<file path="src/rtl/pipe_stage_buf.sv">
// pipe_stage_buf: elastic buffer placed between two pipeline stages.
// It is a small circular FIFO with DEPTH entries and valid/ready handshakes on both sides.
// Both handshake outputs come only from state: ready_o is derived from the occupancy
// register, and data_o is read from the storage array.
// flush_i discards all contents. It takes priority over any push or pop in the same cycle.
// Optional feature: define PIPE_PERF_CNT_EN to build the saturating stall and flush
// counters. When it is undefined, both counter outputs are tied to 0.

module pipe_stage_buf #(
    parameter int DATA_WIDTH = 32,
    parameter int DEPTH      = 2,
    parameter int CNT_WIDTH  = 32
) (
    input  logic                         clk,
    input  logic                         rst,
    input  logic                         valid_i,
    input  logic [DATA_WIDTH-1:0]        data_i,
    output logic                         ready_o,
    output logic                         valid_o,
    output logic [DATA_WIDTH-1:0]        data_o,
    input  logic                         ready_i,
    input  logic                         flush_i,
    output logic [$clog2(DEPTH+1)-1:0]   count_o,
    output logic [CNT_WIDTH-1:0]         stall_cnt_o,
    output logic [CNT_WIDTH-1:0]         flush_cnt_o
);

    localparam int PTR_W = (DEPTH > 1) ? $clog2(DEPTH) : 1;
    localparam int OCC_W = $clog2(DEPTH + 1);

    localparam logic [OCC_W-1:0] FULL_LEVEL = OCC_W'(DEPTH);
    localparam logic [PTR_W-1:0] LAST_IDX   = PTR_W'(DEPTH - 1);

    logic [DATA_WIDTH-1:0] storage [DEPTH];
    logic [PTR_W-1:0]      rdPtr;
    logic [PTR_W-1:0]      wrPtr;
    logic [OCC_W-1:0]      occupancy;
    logic                  doPush;
    logic                  doPop;
    logic [PTR_W-1:0]      rdPtrNext;
    logic [PTR_W-1:0]      wrPtrNext;

    // The handshake outputs depend only on the occupancy register.
    // A pop therefore never opens the input side within the same cycle.
    assign ready_o = (occupancy < FULL_LEVEL);
    assign valid_o = (occupancy != '0);
    assign count_o = occupancy;

    // Present the oldest word; the output is forced to zero while the buffer is empty.
    always_comb begin
        data_o = '0;
        if (valid_o) begin
            data_o = storage[rdPtr];
        end
    end

    // Decode this cycle's transfers; a flush suppresses both of them.
    always_comb begin
        doPush = valid_i && ready_o && !flush_i;
        doPop  = valid_o && ready_i && !flush_i;
    end

    // Each pointer advance wraps from the last index back to entry 0.
    always_comb begin
        rdPtrNext = (rdPtr == LAST_IDX) ? '0 : rdPtr + PTR_W'(1);
        wrPtrNext = (wrPtr == LAST_IDX) ? '0 : wrPtr + PTR_W'(1);
    end

    // Write the payload into storage; the storage array is deliberately not reset.
    always_ff @(posedge clk) begin
        if (doPush) begin
            storage[wrPtr] <= data_i;
        end
    end

    // Maintain the pointers and occupancy; a flush returns everything to entry 0.
    always_ff @(posedge clk or negedge rst) begin
        if (!rst) begin
            rdPtr     <= '0;
            wrPtr     <= '0;
            occupancy <= '0;
        end else if (flush_i) begin
            rdPtr     <= '0;
            wrPtr     <= '0;
            occupancy <= '0;
        end else begin
            if (doPush) begin
                wrPtr <= wrPtrNext;
            end
            if (doPop) begin
                rdPtr <= rdPtrNext;
            end
            case ({doPush, doPop})
                2'b10:   occupancy <= occupancy + OCC_W'(1);
                2'b01:   occupancy <= occupancy - OCC_W'(1);
                default: occupancy <= occupancy;
            endcase
        end
    end

`ifdef PIPE_PERF_CNT_EN
    logic [CNT_WIDTH-1:0] stallCount;
    logic [CNT_WIDTH-1:0] flushCount;

    // Count the stalled and flushed cycles; each counter saturates at all-ones.
    always_ff @(posedge clk or negedge rst) begin
        if (!rst) begin
            stallCount <= '0;
            flushCount <= '0;
        end else begin
            if (valid_o && !ready_i && !flush_i && (stallCount != '1)) begin
                stallCount <= stallCount + CNT_WIDTH'(1);
            end
            if (flush_i && (flushCount != '1)) begin
                flushCount <= flushCount + CNT_WIDTH'(1);
            end
        end
    end

    assign stall_cnt_o = stallCount;
    assign flush_cnt_o = flushCount;
`else
    assign stall_cnt_o = '0;
    assign flush_cnt_o = '0;
`endif

endmodule

</file>
<file path="config.mk">
export PLATFORM = asap7
export DESIGN_NAME = pipe_stage_buf
export DESIGN_NICKNAME = d
export VERILOG_FILES = /design/src/rtl/pipe_stage_buf.sv
export SDC_FILE = /design/constraint.sdc
export NUM_CORES = 1
export LEC_CHECK = 0
export BUFFER_PORTS_ARGS = -buffer_cell BUFx2_ASAP7_75t_R
export CORE_ASPECT_RATIO = 0.75
export CORE_MARGIN = 1
export CORE_UTILIZATION = 52
export CORNER = BC
export DETAILED_ROUTE_END_ITERATION = 8
export PLACE_DENSITY_LB_ADDON = 0.3
export SLEW_MARGIN = 30
export SYNTH_ARGS = -nofsm -noshare
export SYNTH_HDL_FRONTEND = slang
export SYNTH_SLANG_ARGS = --single-unit
</file>
<file path="constraint.sdc">
# times in ps, capacitances in fF
create_clock -name clk -period 201 [get_ports clk]
set_input_delay 30.15 -clock clk [delete_from_list [all_inputs] [get_ports clk]]
set_output_delay 30.15 -clock clk [all_outputs]
set_load 0.5 [all_outputs]
</file>
==> impl_results.md, run 1 <==
- Status: complete, but fails checks
- Failing checks: negative setup slack
- Max Clock Freq: 4.81 GHz
- CP Max Fanout: 7
- Worst Path Buf+Inv: 3
- Minimum clock period: approximately 210 ps
- Routed wl M3: between 400 and 500 um
- Leakage: 36.8 nW
- DRT iter0 DRCs: 81
- HP Class: input pin to flop
- Gr ovfl total: 0
- Unrepaired setup endpoints after global routing: true
- Post-DP Area: 56.0 um2
- Slowest stage delay, CP: 47 ps
- DR WL M4: 185 um
- Critical path type: flop to output pin
- CP arrival: 178 ps
- Reg clk slew, reported paths: 17 ps
- Measured slew at the worst slew-check pin: 90.0 ps
- Synthesized area: 52.9 um2
- Final setup TNS: -192 ps
- Multi-input logic area: 22.0 um2
- Core Util, Final: between 60% and 70%
- Fin. Hold Viols: 0
- Design Area, Final: between 60 and 70 um2
- Most used cell, CP: BUFx3
- Rows: 32
- CTS Sinks: 68
- Worst Path Required: roughly 170 ps
- Worst-path cell chain: BUFx3 > BUFx12f > NAND2x1 > OA211x2 > BUFx3
- Total CTS buffers: 9
- Largest vdd supply drop: 5880 uV
- Vias: 4036
- Total of max-cap violations: 0
- Top FF cell, synth: DFFHQNx1
- Wl on M2: 414 um
- Die width: 13.6 um
- Worst path slowest cell: DFFASRHQNx1
- Fraction of registers with async set/reset: 5.88%
- Overall global routing resource usage: under 10%
- Synth cell types: 27
- DR DRC count: 0
- Yosys reg bits: just under 70
- Max Root-Sink Buffers: 2
- Antenna Violating Nets Remaining: 0
- DRT Pass-1 Iters: 2
- IO Pins: 137
- CP Capture Type: output pin
- Root buffer cell: BUFx4
- Worst Skew: between 2 and 2.5 ps
- CTS tree: done
- Final WL: 1150 um
- Power density over cell area: approximately 27000 nW/um2
- Global-route wire length before repair: 1760 um
- CP top delay family: buffers and inverters
- Sequential area share after synthesis: about two fifths
- Fill cells: 549
- Port bufs: 72
- Routed len/inst: around 2 um
- # placed instances: 562
- Reg area: 20.2 um2
- Nets: between 500 and 600
- Pin count of the biggest net entering global routing: 39
- Syn-to-layout area delta: 14.5%
- Share of layout cells above drive strength 1: a little over two fifths
- Synthesized instance count: 451
- GPL Wtd Cong: 0.531
- Initial Util: 52.7%
- Core ar.: 100 um2
- Hpwl dp: 713 um
- Endpoints failing setup: 32
- Slew HR: 71.9%
- Vias in the first global route: 3815
- Startpoint Class: flop
- Avg Cell Area, Syn: 0.117 um2
- # diodes: 0
- PnR worst setup slack: -6.94 ps
- DIE AREA: roughly 150 um2
- # H-tree levels: 3
- Final Non-Filler Cells: 590
- Yosys warnings: 1
- Final Max Tran Viols: 0
- Min Hold Slack: 7.72 ps
- Die Y: roughly 11 um
- Via density: slightly below 7
- DR top layer: M5
- Fin crit share: 103%
- Clk Latency, worst-skew pair: 46 ps
metal layers:
metal | up-vias | global-route usage, %
M1 | 1524 | -
M2 | 2029 | 21.5
M3 | 391 | 17.0
M4 | 92 | 4.83
M5 | 0 | 3.99
M6 | 0 | 0
M7 | - | 0
state kept, by name, indices dropped and copies added (netlist names):
name     count
count_o      2
wrPtr        1
rdPtr        1
storage     64
report_power, final:
part           internal, mW  total (mW)  switching [mW]  leakage [nW]
combinational         0.279       0.502           0.222          25.5
sequential            0.732       0.797          0.0651          10.1
clock                 0.173       0.352           0.178          1.18
total                  1.18        1.65           0.466          36.8
kinds of logic (layout without fill, tap and decap cells):
family	after synthesis	after routing	share of synthesized area, %
buffers and inverters	170	179	20.7
other	2	68	0.165
and+or+nand+nor	107	107	19.9
xor gates and xnor gates	1	1	0.303
AOI/OAI and AO/OA	103	103	20.8
DFF	68	68	38.1
tightest hold or removal path, cell delays in order:
cell	delay (ps)
BUFx2	11
AND4x1	12
AO21x2	14
path summary, 6_finish.rpt:
path                                           from                        to  slack, ps  cells after the start
max reg2reg                  count_o[1]$_DFFE_PN0P_         wrPtr$_DFFE_PN0P_         20                      5
min reg2reg                storage[1][10]$_DFFE_PP_  storage[1][10]$_DFFE_PP_         46                      2
min                                       data_i[0]   storage[0][0]$_DFFE_PP_          8                      3
min in group asynchronous                       rst         wrPtr$_DFFE_PN0P_         10                      4
max                               rdPtr$_DFFE_PN0P_                data_o[17]         -7                      5
max in group asynchronous                       rst    count_o[0]$_DFFE_PN0P_        177                      4
metrics by stage:
| stage | setup slack (ps) | power [mW] |
|---|---|---|
| 2_1_floorplan | 35.7 | 1.22 |
| 3_3_place_gp | 29.7 | 1.26 |
| 3_5_place_dp | 29.1 | 1.27 |
| 4_1_cts | -4.21 | 1.65 |
| 5_1_grt | -12.3 | 1.70 |
| 6_report | -6.94 | 1.65 |
timing repair:
action,CTS,global route
hold buffers,3,0
setup buffers,3,0
setup endpoints to repair,32,32
resized for setup,63,0
cloned,7,0
pin swaps,37,2
endpoints found under the hold margin,4,0
final cells by class:
class | count | share of cell area [%]
Inverter | 68 | 4.96
Timing Repair Buffer | 96 | 14.8
Multi-Input combinational cell | 211 | 36.4
Tap cell | 64 | 3.08
Clock buffer | 14 | 2.45
Tie cell | 68 | 4.91
Sequential cell | 68 | 33.3
Clock inverter | 1 | 0.120
placed cells by master (no fill, tap or decap):
| master | synthesis | routed |
|---|---|---|
| AND2x2 | 3 | 3 |
| AND2x4 | 1 | 1 |
| AND3x1 | 1 | 1 |
| AND3x4 | 1 | 1 |
| AND4x1 | 32 | 32 |
| AO21x1 | 3 | 3 |
| AO21x2 | 30 | 30 |
| AOI21x1 | 3 | 3 |
| BUFx12 | 0 | 1 |
| BUFx12f | 0 | 5 |
| BUFx2 | 91 | 46 |
| BUFx3 | 5 | 42 |
| BUFx4 | 0 | 9 |
| BUFx4f | 0 | 2 |
| BUFx6f | 6 | 5 |
| DFFASRHQNx1 | 4 | 4 |
| DFFHQNx1 | 64 | 64 |
| INVx1 | 67 | 67 |
| INVx3 | 1 | 2 |
| NAND2x1 | 33 | 27 |
| NAND2x2 | 1 | 7 |
| NOR2x1 | 1 | 1 |
| OA211x2 | 32 | 32 |
| OA21x2 | 34 | 34 |
| OAI21x1 | 1 | 1 |
| OR3x1 | 1 | 1 |
| OR3x2 | 1 | 1 |
| OR4x1 | 32 | 32 |
| TIEHIx1 | 1 | 4 |
| TIELOx1 | 1 | 64 |
| XNOR2x2 | 1 | 1 |
Yosys cell counts, types with 3 or more instances:
library cell | n | share of area, %
BUFx3 | 5 | 0.83
OA211x2 | 32 | 7.1
BUFx6f | 6 | 1.7
BUFx2 | 91 | 13
DFFASRHQNx1 | 4 | 2.9
AND2x2 | 3 | 0.50
DFFHQNx1 | 64 | 35
AO21x2 | 30 | 5.8
NAND2x1 | 33 | 5.5
INVx1 | 67 | 5.5
OA21x2 | 34 | 6.6
AND4x1 | 32 | 6.2
AO21x1 | 3 | 0.50
AOI21x1 | 3 | 0.66
OR4x1 | 32 | 6.2
Power figures use the tool's default switching activity.
==> inputs of run 2 (changes only) <==
--- a/config.mk
+++ b/config.mk
@@ -11,6 +11,7 @@
 export CORE_UTILIZATION = 52
 export CORNER = BC
 export DETAILED_ROUTE_END_ITERATION = 8
+export GPL_TIMING_DRIVEN = 0
 export PLACE_DENSITY_LB_ADDON = 0.3
 export SLEW_MARGIN = 30
 export SYNTH_ARGS = -nofsm -noshare
==> run 2 against run 1 <==
  * The flow still finishes with violations (negative setup slack)
  * Routed wire length increased by 7.7%
  * Via count increased by 7.0%
  * First-iteration DRC count increased by 52%
  * Combinational power increased by 7.6%
  * Global-route usage increased by 0.93 points
  * Fmax decreased by 0.55%
  * Die area unchanged
  * Core utilization increased by 5.7 points
  * Critical path depth unchanged
  * Hold slack improved by 0.24 ps
  * Largest power group unchanged
==> impl_results.md, run 2 (synthesis gave the netlist of run 1 again) <==
- Final WL: 1240 um (+7.7%)
- DIE AREA: 147 um2 (unchanged)
- Startpoint Class: flop
- Overall global routing resource usage: 10.5% (+0.93 points)
- CTS tree: done
- Fin. Hold Viols: 0 (unchanged)
- Worst Path Required: 171 ps (about the same)
- Sequential Power Share: 47.6% (-0.7 points)
- Worst path slowest cell: DFFASRHQNx1
- Power density over cell area: 25200 nW/um2 (-7.6%)
- Share of layout cells above drive strength 1: 49.7% (+7.5 points)
- PnR worst setup slack: -8.10 ps (-1.16 ps)
- DR DRC count: 0 (unchanged)
- Net Switching: 0.475 mW (+1.9%)
- Die width: 13.6 um (unchanged)
- Max Root-Sink Buffers: 2 (unchanged)
- Internal: 1.19 mW (+0.79%)
- Leakage: 41.4 nW (+12%)
- Slew HR: 89.5% (+18 points)
- Most common cell after layout, fill and taps aside: BUFx2
- HP Class: input pin to flop
- Min Hold Slack: 7.96 ps (+0.240 ps)
- GPL Wtd Cong: 0.565 (+6.4%)
- Most used cell, CP: BUFx6f
- Rows: 32 (unchanged)
- Max Clock Freq: 4.78 GHz (-0.55%)
- Initial Util: 52.7% (unchanged)
- # diodes: 0 (unchanged)
- Via density: 6.39 (-6.6%)
- Max reg flops: 64 (unchanged)
- Worst-path cell chain: BUFx6f > BUFx6f > NAND2x1 > OA211x2 > BUFx3
- CP top delay family: flip-flops
- Reg clk slew, reported paths: 16 ps (about the same)
- Core ar.: 100 um2 (unchanged)
- Critical path type: flop to output pin
- Failing checks: negative setup slack
- Endpoints failing setup: 32 (unchanged)
- Hpwl dp: 914 um (+28%)
- # H-tree levels: 3 (unchanged)
- Port bufs: 70 (-2.8%)
- Root buffer cell: BUFx4
- Fin crit share: 104% (+0.58 points)
- CTS Sinks: 68 (unchanged)
- Routed len/inst: 1.84 um (-6.0%)
- Unrepaired setup endpoints after global routing: true
- Worst Path Buf+Inv: 3 (unchanged)
- Total of max-cap violations: 0 (unchanged)
- Pin count of the biggest net entering global routing: 11 (-72%)
- Comb pwr share: 32.3% (+1.9 points)
- Sw frac: 28.5% (+0.23 points)
- DRT Pass-1 Iters: 4 (+2)
- Dpl ws: 4.78 ps (-24.3 ps)
- Measured slew at the worst slew-check pin: 33.7 ps (-56.3 ps)
- Worst Skew: 2.23 ps (-0.134 ps)
- CP Max Fanout: 7 (unchanged)
- DRT iter0 DRCs: 123 (+52%)
- Vias: 4317 (+7.0%)
- Vias in the first global route: 3978 (+4.3%)
- Largest vdd supply drop: 6710 uV (+14%)
- IO Pins: 137 (unchanged)
- Gr ovfl total: 0 (unchanged)
- Status: complete, but fails checks
- CP Capture Type: output pin
- Antenna Violating Nets Remaining: 0 (unchanged)
- Most frequent cells in the layout: BUFx2 (130), INVx1 (67), TIELOx1 (64), DFFHQNx1 (64), BUFx3 (40)
- Total CTS buffers: 9 (unchanged)
- Largest Register: storage
- Syn-to-layout area delta: 25.3%
- Clk Latency, worst-skew pair: 46 ps (about the same)
- CP arrival: 179 ps (about the same)
- Minimum clock period: 209 ps (+1.16 ps)
- Slowest stage delay, CP: 49 ps (+2 ps)
- Global-route wire length before repair: 1910 um (+8.8%)
- Clock network power share: 20.1% (-1.2 points)
- Nets: 645 (+15%)
- Final Max Tran Viols: 0 (unchanged)
- Die Y: 10.7 um (unchanged)
[run 2: what timing repair did]
action	4_1_cts	5_1_grt
resized for setup	46	8
setup endpoints to repair	33	32
pin swaps	4	3
setup buffers	6	0
gates cloned	1	0
hold endpoints to repair	4	0
hold buffers	3	0
[run 2: final timing paths]
check	from	to	slack, ps	cells past startpoint
min in group asynchronous	rst	wrPtr$_DFFE_PN0P_	11	4
hold reg to reg	storage[1][5]$_DFFE_PP_	storage[1][5]$_DFFE_PP_	46	2
setup / recovery	rdPtr$_DFFE_PN0P_	data_o[26]	-8	5
hold / removal	data_i[5]	storage[0][5]$_DFFE_PP_	8	3
setup reg to reg	count_o[1]$_DFFE_PN0P_	storage[0][11]$_DFFE_PP_	35	5
max in group asynchronous	rst	count_o[0]$_DFFE_PN0P_	176	4
[run 2: per-stage QoR]
step / power, mW / area (um2) / setup TNS [ps] / utilization (%) / std cells
after floorplan: 1.22 / 55.8 / 0 / - / 517
after global placement: 1.31 / 62.8 / 0 / 62.6 / 651
after detailed placement: 1.32 / 62.8 / 0 / 62.6 / 651
after CTS: 1.66 / 66.1 / -171 / 65.9 / 676
after global routing: 1.72 / 66.3 / -353 / 66.1 / 676
final: 1.67 / 66.3 / -187 / 66.1 / 676
[run 2: worst reg2reg max path, stage delays in order (launching register included)]
cell and delay, ps:
DFFASRHQNx1 50, BUFx3 23, AND2x4 20, BUFx2 27, AND4x1 26, AO21x2 13
[run 2: routing by layer]
metal  wire [um]  GRT usage (%)  up-vias
M1             -              -     1696
M2           451           23.9     2143
M3           543           19.0      386
M4           167           4.72       92
M5            78           4.08        0
M6             0              0        0
M7             0              0        -
[run 2: final cells by class]
class                           count  area, um2
Buffer                            102       8.50
Clock buffer                       14       1.41
Clock inverter                      1     0.0729
Fill cell                         551       34.0
Inverter                           68       3.00
Multi-Input combinational cell    211       21.8
Sequential cell                    68       20.2
Tap cell                           64       1.87
Tie cell                           68       2.97
Timing Repair Buffer               80       6.46
[run 2: power by group through the flow]
| stage | registers, mW | clock network [mW] | logic (mW) |
|---|---|---|---|
| 2_1_floorplan | 0.806 | 0 | 0.417 |
| 3_3_place_gp | 0.810 | 0 | 0.498 |
| 3_5_place_dp | 0.811 | 0 | 0.505 |
| 4_1_cts | 0.795 | 0.336 | 0.533 |
| 5_1_grt | 0.799 | 0.350 | 0.566 |
| 6_report | 0.794 | 0.335 | 0.540 |
